File: src/rtl/dffram_arb_pkg.sv
// Shared types for the DFFRAM arbiter and its two-way arbitration primitive.
// Port indices double as bit positions in the req/gnt vectors.
package dffram_arb_pkg;

    typedef enum logic {
        PORT_INSTR = 1'b0,
        PORT_DATA  = 1'b1
    } port_e;

    localparam int NUM_PORTS = 2;

    // Per-port response state captured at grant time, presented one cycle later.
    typedef struct packed {
        logic rvalid;
        logic err;
        logic is_read;
    } resp_t;

endpackage

File: src/rtl/rr_arb2.sv
// Two-requester arbiter with one-hot grant output.
// Build option DFFRAM_ARB_RR_EN: when defined, contested cycles alternate
// between the requesters using a last-winner pointer; when undefined, the
// data requester has fixed priority and no state exists.
module rr_arb2
    import dffram_arb_pkg::*;
(
`ifdef DFFRAM_ARB_RR_EN
    input  logic                 clk_i,
    input  logic                 rst_i,
`endif
    input  logic [NUM_PORTS-1:0] req_i,
    output logic [NUM_PORTS-1:0] gnt_o
);

`ifdef DFFRAM_ARB_RR_EN
    port_e last_q;

    // Contested cycles go to the port that did not win the last contest.
    always_comb begin
        gnt_o = req_i;
        if (req_i[PORT_DATA] && req_i[PORT_INSTR]) begin
            gnt_o = '0;
            if (last_q == PORT_INSTR) gnt_o[PORT_DATA]  = 1'b1;
            else                      gnt_o[PORT_INSTR] = 1'b1;
        end
    end

    // Pointer moves only when both ports competed; reset favours data first.
    always_ff @(posedge clk_i or posedge rst_i) begin
        if (rst_i) begin
            last_q <= PORT_INSTR;
        end else if (req_i[PORT_DATA] && req_i[PORT_INSTR]) begin
            last_q <= gnt_o[PORT_DATA] ? PORT_DATA : PORT_INSTR;
        end
    end
`else
    // Fixed priority: data always beats instruction fetch.
    always_comb begin
        gnt_o             = '0;
        gnt_o[PORT_DATA]  = req_i[PORT_DATA];
        gnt_o[PORT_INSTR] = req_i[PORT_INSTR] & ~req_i[PORT_DATA];
    end
`endif

endmodule

File: src/rtl/dffram_arbiter.sv
// Shares one single-port DFFRAM between the instruction-fetch and data ports.
// Grants are combinational, responses arrive exactly one cycle after grant.
// Build option DFFRAM_ARB_RR_EN selects round-robin arbitration (see rr_arb2).
module dffram_arbiter
    import dffram_arb_pkg::*;
#(
    parameter int          ADDR_W    = 12,
    parameter logic [31:0] BASE_ADDR = 32'h0000_0000
) (
    input  logic              CLK,
    input  logic              RST,
    input  logic              instr_req_i,
    input  logic [31:0]       instr_addr_i,
    output logic              instr_gnt_o,
    output logic              instr_rvalid_o,
    output logic [31:0]       instr_rdata_o,
    output logic              instr_err_o,
    input  logic              data_req_i,
    input  logic [31:0]       data_addr_i,
    input  logic              data_we_i,
    input  logic [3:0]        data_be_i,
    input  logic [31:0]       data_wdata_i,
    output logic              data_gnt_o,
    output logic              data_rvalid_o,
    output logic [31:0]       data_rdata_o,
    output logic              data_err_o,
    output logic              ram_en_o,
    output logic [3:0]        ram_we_o,
    output logic [ADDR_W-1:0] ram_a_o,
    output logic [31:0]       ram_di_o,
    input  logic [31:0]       ram_do_i
);

    function automatic logic addr_in_range(input logic [31:0] addr);
        return addr[31:ADDR_W+2] == BASE_ADDR[31:ADDR_W+2];
    endfunction

    logic [NUM_PORTS-1:0] req;
    logic [NUM_PORTS-1:0] gnt;
    logic                 instr_in, data_in;
    logic                 win_in, win_wr;
    logic [ADDR_W-1:0]    win_idx;
    logic [ADDR_W-1:0]    ram_a_q;
    logic [31:0]          ram_di_q;
    resp_t                instr_rsp_d, instr_rsp_q;
    resp_t                data_rsp_d, data_rsp_q;

    // Byte-offset bits never affect a word access.
    logic unused_addr_lsbs;
    assign unused_addr_lsbs = ^{instr_addr_i[1:0], data_addr_i[1:0]};

    assign req[PORT_INSTR] = instr_req_i;
    assign req[PORT_DATA]  = data_req_i;
    assign instr_in        = addr_in_range(instr_addr_i);
    assign data_in         = addr_in_range(data_addr_i);

    rr_arb2 u_arb (
`ifdef DFFRAM_ARB_RR_EN
        .clk_i (CLK),
        .rst_i (RST),
`endif
        .req_i (req),
        .gnt_o (gnt)
    );

    assign instr_gnt_o = gnt[PORT_INSTR];
    assign data_gnt_o  = gnt[PORT_DATA];

    // RAM-control mux: the winner drives the RAM; address and write data
    // hold their previous value whenever the RAM is not enabled.
    always_comb begin
        win_in   = 1'b0;
        win_wr   = 1'b0;
        win_idx  = instr_addr_i[ADDR_W+1:2];
        ram_en_o = 1'b0;
        ram_we_o = 4'b0000;
        ram_a_o  = ram_a_q;
        ram_di_o = ram_di_q;
        if (gnt[PORT_DATA]) begin
            win_in  = data_in;
            win_wr  = data_we_i;
            win_idx = data_addr_i[ADDR_W+1:2];
        end else if (gnt[PORT_INSTR]) begin
            win_in  = instr_in;
        end
        if (win_in) begin
            ram_en_o = 1'b1;
            ram_a_o  = win_idx;
            if (win_wr) begin
                ram_we_o = data_be_i;
                ram_di_o = data_wdata_i;
            end
        end
    end

    // Hold registers for the RAM address and write-data buses (datapath, no reset).
    always_ff @(posedge CLK) begin
        ram_a_q  <= ram_a_o;
        ram_di_q <= ram_di_o;
    end

    // Next response per port: valid on grant, error when out of range,
    // read data forwarded only for an in-range read.
    always_comb begin
        instr_rsp_d.rvalid  = gnt[PORT_INSTR];
        instr_rsp_d.err     = gnt[PORT_INSTR] & ~instr_in;
        instr_rsp_d.is_read = gnt[PORT_INSTR] & instr_in;
        data_rsp_d.rvalid   = gnt[PORT_DATA];
        data_rsp_d.err      = gnt[PORT_DATA] & ~data_in;
        data_rsp_d.is_read  = gnt[PORT_DATA] & data_in & ~data_we_i;
    end

    // Response registers; reset drops any pending response.
    always_ff @(posedge CLK or posedge RST) begin
        if (RST) begin
            instr_rsp_q <= '0;
            data_rsp_q  <= '0;
        end else begin
            instr_rsp_q <= instr_rsp_d;
            data_rsp_q  <= data_rsp_d;
        end
    end

    assign instr_rvalid_o = instr_rsp_q.rvalid;
    assign instr_err_o    = instr_rsp_q.err;
    assign instr_rdata_o  = instr_rsp_q.is_read ? ram_do_i : 32'h0;
    assign data_rvalid_o  = data_rsp_q.rvalid;
    assign data_err_o     = data_rsp_q.err;
    assign data_rdata_o   = data_rsp_q.is_read ? ram_do_i : 32'h0;

endmodule

File: config.mk
export PLATFORM = ihp-sg13g2
export DESIGN_NAME = dffram_arbiter
export DESIGN_NICKNAME = d
export VERILOG_FILES = /design/src/rtl/dffram_arb_pkg.sv /design/src/rtl/rr_arb2.sv /design/src/rtl/dffram_arbiter.sv
export SDC_FILE = /design/constraint.sdc
export NUM_CORES = 1
export LEC_CHECK = 0
export BUFFER_PORTS_ARGS = -buffer_cell sg13g2_buf_4
export CAP_MARGIN = 20
export CORE_MARGIN = 22
export CORE_UTILIZATION = 30
export CTS_CLUSTER_DIAMETER = 100
export CTS_CLUSTER_SIZE = 4
export DETAILED_ROUTE_END_ITERATION = 10
export SETUP_SLACK_MARGIN = 0.02
export SYNTH_ARGS = -nofsm -noshare
export SYNTH_HDL_FRONTEND = slang
export SYNTH_SLANG_ARGS = --single-unit
File: constraint.sdc
create_clock -name CLK -period 1.6 [get_ports CLK]
set_clock_uncertainty 0.05 [all_clocks]
set_input_delay 0.32 -clock CLK [delete_from_list [all_inputs] [get_ports CLK]]
set_output_delay 0.32 -clock CLK [all_outputs]
set_load 0.02 [all_outputs]
File: ihp-sg13g2_excerpts/config.mk
# Some lines of ihp-sg13g2/config.mk
# A value set with ?= is a default, which the design's own settings replace.
export DONT_USE_CELLS += \
sg13g2_lgcp_1 \
sg13g2_sighold \
sg13g2_slgcp_1 \
sg13g2_dfrbp_2
export IO_PLACER_V ?= Metal2
export IO_PLACER_H ?= Metal3
export MIN_ROUTING_LAYER    ?= Metal2
export MAX_ROUTING_LAYER    ?= Metal5
File: ihp-sg13g2_excerpts/tech.lef
# Some lines of ihp-sg13g2/lef/sg13g2_tech.lef
LAYER Metal2
  TYPE ROUTING ;
  DIRECTION VERTICAL ;
  PITCH 0.48 ;
  WIDTH 0.20 ;
END Metal2
LAYER Metal3
  TYPE ROUTING ;
  DIRECTION HORIZONTAL ;
  PITCH 0.42 ;
  WIDTH 0.20 ;
END Metal3
LAYER Metal4
  TYPE ROUTING ;
  DIRECTION VERTICAL ;
  PITCH 0.48 ;
  WIDTH 0.20 ;
END Metal4
LAYER Metal5
  TYPE ROUTING ;
  DIRECTION HORIZONTAL ;
  PITCH 0.42 ;
  WIDTH 0.20 ;
END Metal5
# Some lines of ihp-sg13g2/lef/sg13g2_stdcell.lef
SITE CoreSite
  CLASS CORE ;
  SIZE 0.48 BY 3.78 ;
END CoreSite
File: ihp-sg13g2_excerpts/setRC.tcl
# Some lines of ihp-sg13g2/setRC.tcl
# Resistance in kohm and capacitance in pF, per um of wire. Final timing uses extracted values instead.
set_layer_rc -layer Metal2 -resistance 2.53519E-03 -capacitance 1.69121E-04
set_layer_rc -layer Metal3 -resistance 1.54329E-03 -capacitance 1.82832E-04
set_layer_rc -layer Metal4 -resistance 6.31424E-04 -capacitance 1.66454E-04
set_layer_rc -layer Metal5 -resistance 6.84051E-04 -capacitance 8.57431E-05
set_wire_rc -signal -resistance 2.07259E-03 -capacitance 1.73072E-04
set_wire_rc -clock -resistance 2.48603E-03 -capacitance 1.44812E-04
File: ihp-sg13g2_excerpts/cells.lib
/* Parts of the Liberty data used for synthesis and timing (excerpt, values as in the source). It
   holds, for a selection of cell families, the type with the most instances after synthesis (run
   1). It also covers part of the worst setup path after layout (run 1). Delay tables are given for
   some arcs of that path, cut to the rows and columns near its slews and loads. Where several
   tables fit an arc's edges, the slowest sets its delay; tables that set no delay on this path are
   left out. Other cells, attributes and tables are omitted. */
/* ihp-sg13g2/lib/sg13g2_stdcell_typ_1p20V_25C.lib */
library (sg13g2_stdcell_typ_1p20V_25C) {
  delay_model : table_lookup;
  capacitive_load_unit (1,pf);
  leakage_power_unit : "1pW";
  time_unit : "1ns";
  voltage_unit : "1V";
  nom_temperature : 25;
  nom_voltage : 1.2;
  operating_conditions (sg13g2_stdcell_typ_1p20V_25C) {
    process : 1;
    temperature : 25;
    voltage : 1.2;
  }
  lu_table_template (TIMING_DELAY_7x7ds1) {
    variable_1 : input_net_transition;
    variable_2 : total_output_net_capacitance;
  }
  cell (sg13g2_and2_1) {
    area : 9.072;
    cell_leakage_power : 137.61;
    pin (X) {
      direction : "output";
      function : "(A*B)";
    }
    pin (A) {
      direction : "input";
      capacitance : 0.00254256;
    }
    pin (B) {
      direction : "input";
      capacitance : 0.00253612;
    }
  }
  cell (sg13g2_buf_1) {
    area : 7.2576;
    cell_leakage_power : 110.317;
    pin (X) {
      direction : "output";
      function : "A";
    }
    pin (A) {
      direction : "input";
      capacitance : 0.00226339;
    }
  }
  cell (sg13g2_buf_2) {
    area : 9.072;
    pin (X) {
      direction : "output";
      function : "A";
      timing () {
        related_pin : "A";
        timing_sense : positive_unate;
        timing_type : combinational;
        cell_rise (TIMING_DELAY_7x7ds1) {
          index_1 ("0.0186, 0.0966, 0.174");
          index_2 ("0.001, 0.0468");
          values ( \
            "0.0560683, 0.126202", \
            "0.0935084, 0.164723", \
            "0.117733, 0.190429" \
          );
        }
      }
    }
    pin (A) {
      direction : "input";
      capacitance : 0.00261926;
    }
  }
  cell (sg13g2_buf_4) {
    area : 14.5152;
    pin (X) {
      direction : "output";
      function : "A";
      timing () {
        related_pin : "A";
        timing_sense : positive_unate;
        timing_type : combinational;
        cell_fall (TIMING_DELAY_7x7ds1) {
          index_1 ("0.0186, 0.0966, 0.174");
          index_2 ("0.001, 0.0936");
          values ( \
            "0.0624446, 0.126646", \
            "0.0998451, 0.165055", \
            "0.124525, 0.191821" \
          );
        }
      }
    }
    pin (A) {
      direction : "input";
      capacitance : 0.00370215;
    }
  }
  cell (sg13g2_dfrbpq_1) {
    area : 48.9888;
    cell_leakage_power : 510.516;
    pin (Q) {
      direction : "output";
      function : "IQ";
    }
    pin (CLK) {
      direction : "input";
      capacitance : 0.00276968;
    }
    pin (D) {
      direction : "input";
      capacitance : 0.00141962;
    }
    pin (RESET_B) {
      direction : "input";
      capacitance : 0.00508666;
    }
    ff (IQ,IQN) {
      clear : "RESET_B'";
      clocked_on : "CLK";
      next_state : "D";
    }
  }
  cell (sg13g2_mux2_1) {
    area : 18.144;
    cell_leakage_power : 246.339;
    pin (X) {
      direction : "output";
      function : "(!S*A0)+(S*A1)";
      timing () {
        related_pin : "S";
        timing_sense : negative_unate;
        timing_type : combinational;
        when : "(A0 * !A1)";
        cell_fall (TIMING_DELAY_7x7ds1) {
          index_1 ("0.0186, 0.0966");
          index_2 ("0.001, 0.0234");
          values ( \
            "0.138607, 0.204684", \
            "0.171992, 0.237997" \
          );
        }
      }
    }
    pin (A0) {
      direction : "input";
      capacitance : 0.00278055;
    }
    pin (A1) {
      direction : "input";
      capacitance : 0.00288461;
    }
    pin (S) {
      direction : "input";
      capacitance : 0.00505031;
    }
  }
  cell (sg13g2_nand4_1) {
    area : 10.8864;
    pin (Y) {
      direction : "output";
      function : "!(A*B*C*D)";
      timing () {
        related_pin : "A";
        timing_sense : negative_unate;
        timing_type : combinational;
        cell_fall (TIMING_DELAY_7x7ds1) {
          index_1 ("0.0186, 0.0966, 0.174");
          index_2 ("0.001, 0.0234, 0.039");
          values ( \
            "0.0571422, 0.23621, 0.358715", \
            "0.0832838, 0.269501, 0.392465", \
            "0.101703, 0.302745, 0.426483" \
          );
        }
      }
    }
    pin (A) {
      direction : "input";
      capacitance : 0.00287103;
    }
    pin (B) {
      direction : "input";
      capacitance : 0.00301034;
    }
    pin (C) {
      direction : "input";
      capacitance : 0.00302907;
    }
    pin (D) {
      direction : "input";
      capacitance : 0.00299934;
    }
  }
  cell (sg13g2_nor4_2) {
    area : 21.7728;
    pin (Y) {
      direction : "output";
      function : "!(A+B+C+D)";
      timing () {
        related_pin : "A";
        timing_sense : negative_unate;
        timing_type : combinational;
        cell_rise (TIMING_DELAY_7x7ds1) {
          index_1 ("0.0186, 0.0966, 0.174");
          index_2 ("0.001, 0.0468, 0.078");
          values ( \
            "0.111204, 0.386114, 0.570494", \
            "0.13666, 0.41212, 0.597162", \
            "0.153314, 0.431654, 0.616906" \
          );
        }
      }
    }
    pin (A) {
      direction : "input";
      capacitance : 0.00575888;
    }
    pin (B) {
      direction : "input";
      capacitance : 0.00571716;
    }
    pin (C) {
      direction : "input";
      capacitance : 0.00567206;
    }
    pin (D) {
      direction : "input";
      capacitance : 0.00553397;
    }
  }
}
[Yosys cells after proc, flatten, opt, wreduce, memory -nomap -nowiden]
Index checks and enable logic that the tools add are counted.
Widths: inputs -> output; s select.
Word-level totals
  bits in registers: 50
  bits of input ports: 137
  output and inout bits: 119
  word-level logic and storage cells: 32
Cells by class
  muxes and demuxes: 12
  bitwise gates (word level): 10
  reduce and logical (&&, ||, !) cells: 2
Operators by type and width (number)
  $mux 32: 4
  $logic_not 18->1: 2
  $mux 12: 2
  $mux 4: 2
  $and 1x1->1: 6
  $mux 1: 4
  $not 1->1: 4

[Longest topological paths before layout]
Gate-level depths: netlist (run 1).
  word-level depth: 5
  gate-level depth with buffers: 6
  depth with buffers taken out: 4

[Cells and area by module]
Synthesis (run 1) repeated with hierarchy kept, for this count alone.
Unflattened totals
  cell total of the unflattened synthesis: 259
  area, all modules: 4775.5 um2
By module, submodules not included
  dffram_arbiter: times used 1, cells an instance 257, area an instance 4755.5 um2, seq. area each 2449.4 um2
  rr_arb2: times used 1, cells an instance 2, area an instance 20.0 um2, seq. area each 0.0 um2

[Worst setup path before layout (run 1)]
No wires, ideal clock.
  path kind: input to output
  start: in data_addr_i[14]
  end: out ram_di_o[10]
  arrival: 1214 ps
  data required time: 1230 ps
  slack: 16 ps
  stages: 6
  buffers on the path: 2
  path through: nor4_2 > nand4_1 > nor3_2 > buf_8 > buf_16 > mux2_1
Between the ends
  longest elaborated chain between the ends: 3
Ends and longest elaborated chain
  start: declaration: RTL line dffram_arbiter.sv:19  | input logic [31:0] data_addr_i,
  $logic_not 18->1: RTL line dffram_arbiter.sv:35  | return addr[31:ADDR_W+2] == BASE_ADDR[31:ADDR_W+2];
  $mux 1: RTL line dffram_arbiter.sv:79  | if (gnt[PORT_DATA]) begin
  $mux 32: RTL line dffram_arbiter.sv:86  | if (win_in) begin
  end: declaration: RTL line dffram_arbiter.sv:30  | output logic [31:0] ram_di_o,
No other way between the ends.

[Worst setup path after layout (run 1)]
  start: in data_addr_i[14]
  end: out ram_di_o[1]
Same word-level chain as after synthesis.

[The excerpt's cells in the synthesized netlist (run 1)]
Cells by type
  and2_1: number 68, total area 616.9 um2
  mux2_1: number 56, total area 1016.1 um2
  dfrbpq_1: number 50, total area 2449.4 um2
  buf_1: number 11, total area 79.8 um2
  nor4_2: number 1, total area 21.8 um2
  buf_4: number 1, total area 14.5 um2
  nand4_1: number 1, total area 10.9 um2
  other types (16): number 36, total area 462.6 um2
  total: number 224, total area 4672.0 um2

[Cell delays on the worst setup path of the routed design (run 1)]
With extracted wires. A load is pins plus wire; the timer also models wire resistance, so a delay can differ from the table's value at that load.
Start of the path
  path kind: input to output
  arrival at the input port: 0.3200 ns
Arcs
  buf_16: timing arc A to X, edge in and out fall to fall, input wire delay 0.0002 ns, slew at the input 0.0005 ns, fanout 1, load capacitance 0.0064 pF, cell delay 0.0555 ns, output arrival 0.3757 ns
  nor4_2: timing arc A to Y, edge in and out fall to rise, input wire delay 0.0000 ns, slew at the input 0.0166 ns, fanout 2, load capacitance 0.0074 pF, cell delay 0.1492 ns, output arrival 0.5250 ns
  nand4_1: timing arc A to Y, edge in and out rise to fall, input wire delay 0.0001 ns, slew at the input 0.1216 ns, fanout 1, load capacitance 0.0060 pF, cell delay 0.1322 ns, output arrival 0.6572 ns
  buf_2: timing arc A to X, edge in and out fall to fall, input wire delay 0.0001 ns, slew at the input 0.1129 ns, fanout 2, load capacitance 0.0126 pF, cell delay 0.1183 ns, output arrival 0.7757 ns
  nor3_2: timing arc C to Y, edge in and out fall to rise, input wire delay 0.0002 ns, slew at the input 0.0343 ns, fanout 3, load capacitance 0.0134 pF, cell delay 0.1076 ns, output arrival 0.8835 ns
  buf_2: timing arc A to X, edge in and out rise to rise, input wire delay 0.0002 ns, slew at the input 0.1184 ns, fanout 1, load capacitance 0.0131 pF, cell delay 0.1192 ns, output arrival 1.0029 ns
  buf_8: timing arc A to X, edge in and out rise to rise, input wire delay 0.0002 ns, slew at the input 0.0408 ns, fanout 5, load capacitance 0.0350 pF, cell delay 0.0798 ns, output arrival 1.0830 ns
  buf_1: timing arc A to X, edge in and out rise to rise, input wire delay 0.0003 ns, slew at the input 0.0307 ns, fanout 1, load capacitance 0.0081 pF, cell delay 0.0757 ns, output arrival 1.1589 ns
  mux2_1: timing arc S to X, edge in and out rise to fall, input wire delay 0.0001 ns, slew at the input 0.0419 ns, fanout 2, load capacitance 0.0095 pF, cell delay 0.1736 ns, output arrival 1.3326 ns
  buf_4: timing arc A to X, edge in and out fall to fall, input wire delay 0.0001 ns, slew at the input 0.0520 ns, fanout 1, load capacitance 0.0246 pF, cell delay 0.0948 ns, output arrival 1.4275 ns
End of the path
  arrival: 1.4279 ns
  data required time: 1.2300 ns
  slack: -0.1979 ns

==> results of run 1 <==
==> stage by stage <==
stage | std cells | TNS [ps] | worst slack [ps] | power (mW) | instance area [sq um]
2_1_floorplan | 267 | 0 | 39.1 | 1.76 | 4980
3_3_place_gp | 548 | -9220 | -238 | 1.95 | 8800
3_5_place_dp | 548 | -9340 | -241 | 1.96 | 8800
4_1_cts | 577 | -9140 | -233 | 2.45 | 9350
5_1_grt | 582 | -11720 | -297 | 2.52 | 9510
6_report | 582 | -7390 | -198 | 2.44 | 9510
==> layout by cell type, fill, tap and decap left out, types with 5 or more instances in the layout <==
cell type / count
mux2_1: 55
buf_1: 44
nor4_2: 7
inv_1: 10
buf_4: 238
tiehi: 44
and2_1: 68
buf_8: 28
buf_2: 12
nor2_1: 5
dfrbpq_1: 50
==> cells by family after synthesis <==
| kind of cell | count (synthesis) | share of synthesized area [%] |
|---|---|---|
| buffers and inverters | 20 | 5.90 |
| AO/OA/AOI/OAI | 3 | 0.698 |
| flip-flops | 50 | 52.4 |
| multiplexers | 56 | 21.7 |
| AND/OR/NAND/NOR | 94 | 19.1 |
| other | 1 | 0.155 |
==> report_power, final <==
| group | total, mW | switching (mW) | internal [mW] |
|---|---|---|---|
| clock | 0.497 | 0.278 | 0.219 |
| combinational | 0.255 | 0.0720 | 0.182 |
| sequential | 1.69 | 0.00100 | 1.69 |
| total | 2.44 | 0.351 | 2.09 |
==> worst reg2reg max path: stages (launching register included) <==
cell and delay, ps:
dfrbpq_1 180, mux2_1 140, buf_1 80, buf_1 60, buf_1 60
==> final cells by class <==
| cell class | instances | area share, % |
|---|---|---|
| inverter | 4 | 0.229 |
| timing repair buffer | 316 | 47.8 |
| sequential | 50 | 25.8 |
| tie | 44 | 3.36 |
| clock buffer | 9 | 1.37 |
| clock inverter | 6 | 0.343 |
| multi-input combinational | 153 | 21.1 |
==> metal layers <==
layer | global-route usage (%) | vias to the layer above | wire, um
Metal2 | 17.6 | 1155 | 8130
Metal1 | - | 1460 | -
Metal4 | 0 | 0 | 29
Metal5 | 0 | - | 0
Metal3 | 15.0 | 8 | 9210
==> flip-flops by register name, indices dropped and copies added (netlist names) <==
| name | count |
|---|---|
| instr_rsp_q | 1 |
| ram_di_q | 32 |
| instr_rvalid_o | 1 |
| data_rvalid_o | 1 |
| data_err_o | 1 |
| instr_err_o | 1 |
| ram_a_q | 12 |
| data_rsp_q | 1 |
==> worst max-delay path by stage <==
stage / depth (start not counted) / slack (ps) / to
floorplan: 6 / 40 / ram_di_o[10]
global placement: 9 / -240 / ram_di_o[5]
detailed placement: 9 / -240 / ram_di_o[14]
CTS: 10 / -230 / ram_di_o[25]
global route: 10 / -300 / ram_di_o[11]
finish: 10 / -200 / ram_di_o[1]
==> timing repair <==
| item | CTS | global route |
|---|---|---|
| cloned | 0 | 0 |
| gates resized for setup | 30 | 14 |
| setup buffers | 15 | 7 |
| pin swaps | 5 | 2 |
| setup endpoints to repair | 48 | 49 |
==> flow_summary.ini, run 1 <==
[run_status]
outcome = finished with violations
violations = setup timing

[synthesis]
ys_top_cells_by_area = dfrbpq_1, mux2_1, and2_1
synth_top_area_share_pct = 52.4
yosysMostFrequentCell = and2_1
syn_area_sq_um = 4670
synthCells = 224
netlist_top_cells_count = and2_1, mux2_1, dfrbpq_1, buf_1, nor4_1
yosysSeqAreaShare_pct = 52.4
yosys.area.top_type = dfrbpq_1
dominantRegCellSynth = dfrbpq_1
ys_ff_latch = 50
avgSynthCellArea_sq_um = 20.9
ys_warn_count = 1
synth_cell_type_count = 23

[die]
io_pins = 256
die_w_um = 169
start_util_pct = 31.1
rows = 32
tapCellCount = 0
die_area_sq_um = 28500
die_h_um = 169
core_area_sq_um = 15000

[final_layout]
nets = 715
final.fill_count = 754
seq_area_sq_um = 2450
final_util_pct = 63.2
multi_input_area_sq_um = 2010
drive_above_1_share_pct = 50.2
area_growth_pct = 104
diodes = 0

[clock_tree]
holdBufCountCts = 0
cts_tree = done
clkSinkCount = 50
cts_buffers = 9
htree_levels = 3
path_clk_slew_ps = 50
clkLatencyLatePin_ps = 230
clockRootBuffer = buf_4
clock_path_buffers = 2

[global_routing]
grt_overflow_total = 0
grt_antenna_before_repair = 0
grt_pass1_vias = 2939
grt_max_degree = 9
grtUsageTotal_pct = 8.10
grt_pass1_wl_mm = 24.2

[timing]
drv_fanout = 0
fin_hold_ws_ps = 143
fin_crit_sh_pct = 112
worst_pin_slew_ps = 204
setup_ws_ps = -198
fin_crit_ps = 1800
setup_viol = 48
maxSlewHeadroom_pct = 91.8
hold_viol = 0
slew_viol_final = 0
max_clock_freq_mhz = 556
rsz0062_at_grt = true

[setup_path]
worstSetupPathType = input port to output pin
startpoint_type = input port
path_buf_inv = 6
worstRegToRegCells = 4
cp_cell_sequence = buf_16, nor4_2, nand4_1, buf_2, nor3_2, buf_2, buf_8, buf_1, mux2_1, buf_4
cp.arrival_ps = 1430
crit_path_max_fanout = 5
crit_start = data_addr_i[14]
r2r_setup_slack_ps = 930
slowest_stage = mux2_1
critical_path.top_delay_family = buffers and inverters
crit_required_ps = 1230
max_stage_delay_ps = 170
reg2reg_to = ram_a_q[9]$_DFF_P_
r2r-start = ram_a_q[9]$_DFF_P_
critPathCaptureType = output pin
crit_top_cell = buf_2

[drt]
drc = 0
avgRoutedWirePerCell_um = 29.9
wirelength_mm = 17.4
firstDrtPassIters = 3
drt-initial-drc-count = 45
routed_via_density = 4.51
vias = 2623
ant_nets = 0

[hold_path]
hold_path.class = input port to register
hold_start = data_req_i
worstHoldEndpoint = data_rvalid_o$_DFF_PP0_
min_path_cells = 1

[power_and_ir_drop]
p_leak_nw = 451
power.ir.vdd_worst_mv = 6.47
p_per_area_nw_per_um2 = 256

[job]
cap_violations = 0

[placement]
port_buffers = 251
place_hpwl_mm = 15.5
place_congestion = 0.684
(Power assumes the default switching activity.)
==> run 2, diff against run 1 <==
--- a/config.mk
+++ b/config.mk
@@ -7,6 +7,7 @@
 export LEC_CHECK = 0
 export BUFFER_PORTS_ARGS = -buffer_cell sg13g2_buf_4
 export CAP_MARGIN = 20
+export CORE_ASPECT_RATIO = 1.5
 export CORE_MARGIN = 22
 export CORE_UTILIZATION = 30
 export CTS_CLUSTER_DIAMETER = 100
==> run 2 against run 1 <==
Effect of this change: the run still ends with setup timing unresolved; setup slack gained 54 ps; routed wire length grew 0.73%; final cell count shrank 0.34%; register-to-register slack is essentially flat; critical path type unchanged.
==> flow_summary.ini, run 2 (same netlist as run 1, synthesis figures left out) <==
[timing]
fin_crit_ps = 1740
maxSlewHeadroom_pct = 91.7
worst_pin_slew_ps = 207
slew_viol_final = 0
setup_viol = 48
fin_crit_sh_pct = 109
drv_fanout = 0
fin_hold_ws_ps = 233
hold_viol = 0
rsz0062_at_grt = true
setup_ws_ps = -144
setup_tns_ps = -4900
max_clock_freq_mhz = 573

[job]
cap_violations = 0

[drt]
wirelength_mm = 17.5
drc = 0
drt-initial-drc-count = 61
ant_nets = 0
firstDrtPassIters = 4
routed_via_density = 4.51
vias = 2615
avgRoutedWirePerCell_um = 30.2

[final_layout]
final_cell_mix = buf_4, and2_1, mux2_1
multi_input_area_sq_um = 2020
drive_above_1_share_pct = 49.7
seq_area_sq_um = 2450
final.fill_count = 797
largest_reg_flops = 32
final_util_pct = 62.7
layout_commonest_cell = buf_4
diodes = 0
area_growth_pct = 106
reg.largest.list = ram_di_q (32), ram_a_q (12)
nets = 713
design_area_sq_um = 9650
regMostFlops = ram_di_q

[global_routing]
top_usage_layer = Metal2
metal3_usage_pct = 14.9
grt_pass1_wl_mm = 24.5
grt_pass1_vias = 2938
use_metal2_pct = 18.3
grt_max_degree = 9
gr-usage-metal4_pct = 0
grtUsageTotal_pct = 8.23
grt_antenna_before_repair = 0
grt_overflow_total = 0

[setup_path]
worstSetupPathType = input port to output pin
crit_path_max_fanout = 7
critPathCaptureType = output pin
crit_required_ps = 1230
startpoint_type = input port
cp.arrival_ps = 1370

[power_and_ir_drop]
total_power_mw = 2.70
p_per_area_nw_per_um2 = 280
power.ir.vdd_worst_mv = 10.7
p_leak_nw = 465

[hold_path]
hold_path.class = input port to register

[clock_tree]
cts_tree = done
clock_path_buffers = 2
htree_levels = 3
clkLatencyLatePin_ps = 180
clkSinkCount = 50
cts_buffers = 9
path_clk_slew_ps = 30
clockRootBuffer = buf_8
holdBufCountCts = 0

[run_status]
outcome = finished with violations
violations = setup timing

[die]
die_w_um = 146
die_h_um = 197
die_area_sq_um = 28700
core_area_sq_um = 15400
tapCellCount = 0
io_pins = 256
rows = 40
start_util_pct = 30.4

[placement]
port_buffers = 251
place_area_sq_um = 8830
place_congestion = 0.674
place_hpwl_mm = 15.4
[run 2: cell types whose count changed in the layout (fill, tap and decap cells not counted), moves of 3 or more]
| cell | before | now |
|---|---|---|
| buf_8 | 28 | 32 |
| buf_2 | 12 | 9 |
| buf_4 | 238 | 228 |
| buf_16 | 3 | 7 |
| buf_1 | 44 | 47 |
[run 2: layout make-up]
class | instances | share of cell area [%]
Timing Repair Buffer | 314 | 47.6
Clock buffer | 9 | 2.20
Sequential cell | 50 | 25.4
Clock inverter | 6 | 0.339
Multi-Input combinational cell | 153 | 20.9
Inverter | 4 | 0.226
Tie cell | 44 | 3.31
[run 2: timing repair]
action	CTS	global route
setup buffers	11	13
pin swaps	12	7
endpoints found under the setup margin	49	49
resized for setup	29	10
[run 2: worst max-delay path, cell delays in order]
cell and delay (ps):
buf_16 60, nor4_2 140, nand4_1 150, buf_2 120, nor3_2 90, buf_8 130
buf_8 90, mux2_1 180, buf_4 100
[run 2: path summary, 6_finish.rpt]
kind	startpoint	endpoint	slack [ps]	cells past startpoint
hold reg to reg	ram_di_q[7]$_DFF_P_	ram_di_q[7]$_DFF_P_	270	1
hold / removal	data_we_i	data_rsp_q[0]$_DFF_PP0_	230	2
max in group asynchronous	RST	data_rsp_q[0]$_DFF_PP0_	1040	2
min in group asynchronous	RST	data_err_o$_DFF_PP0_	430	2
setup / recovery	data_addr_i[19]	ram_di_o[1]	-140	9
setup reg to reg	ram_a_q[0]$_DFF_P_	ram_a_q[0]$_DFF_P_	930	4
[run 2: metal layers]
layer	vias to the layer above	wire, um
Metal3	18	9410
Metal2	1133	7980
Metal1	1464	-
Metal5	-	0
Metal4	0	112
[run 2: per-stage QoR]
step | setup WS [ps] | instances
2_1_floorplan | 39.1 | 267
3_3_place_gp | -183 | 546
3_5_place_dp | -197 | 546
4_1_cts | -176 | 572
5_1_grt | -223 | 580
6_report | -144 | 580
[run 2: report_power, final]
group          internal [mW]  switching (mW)
clock                  0.425           0.312
combinational          0.191          0.0739
sequential              1.69         0.00107
total                   2.31           0.387
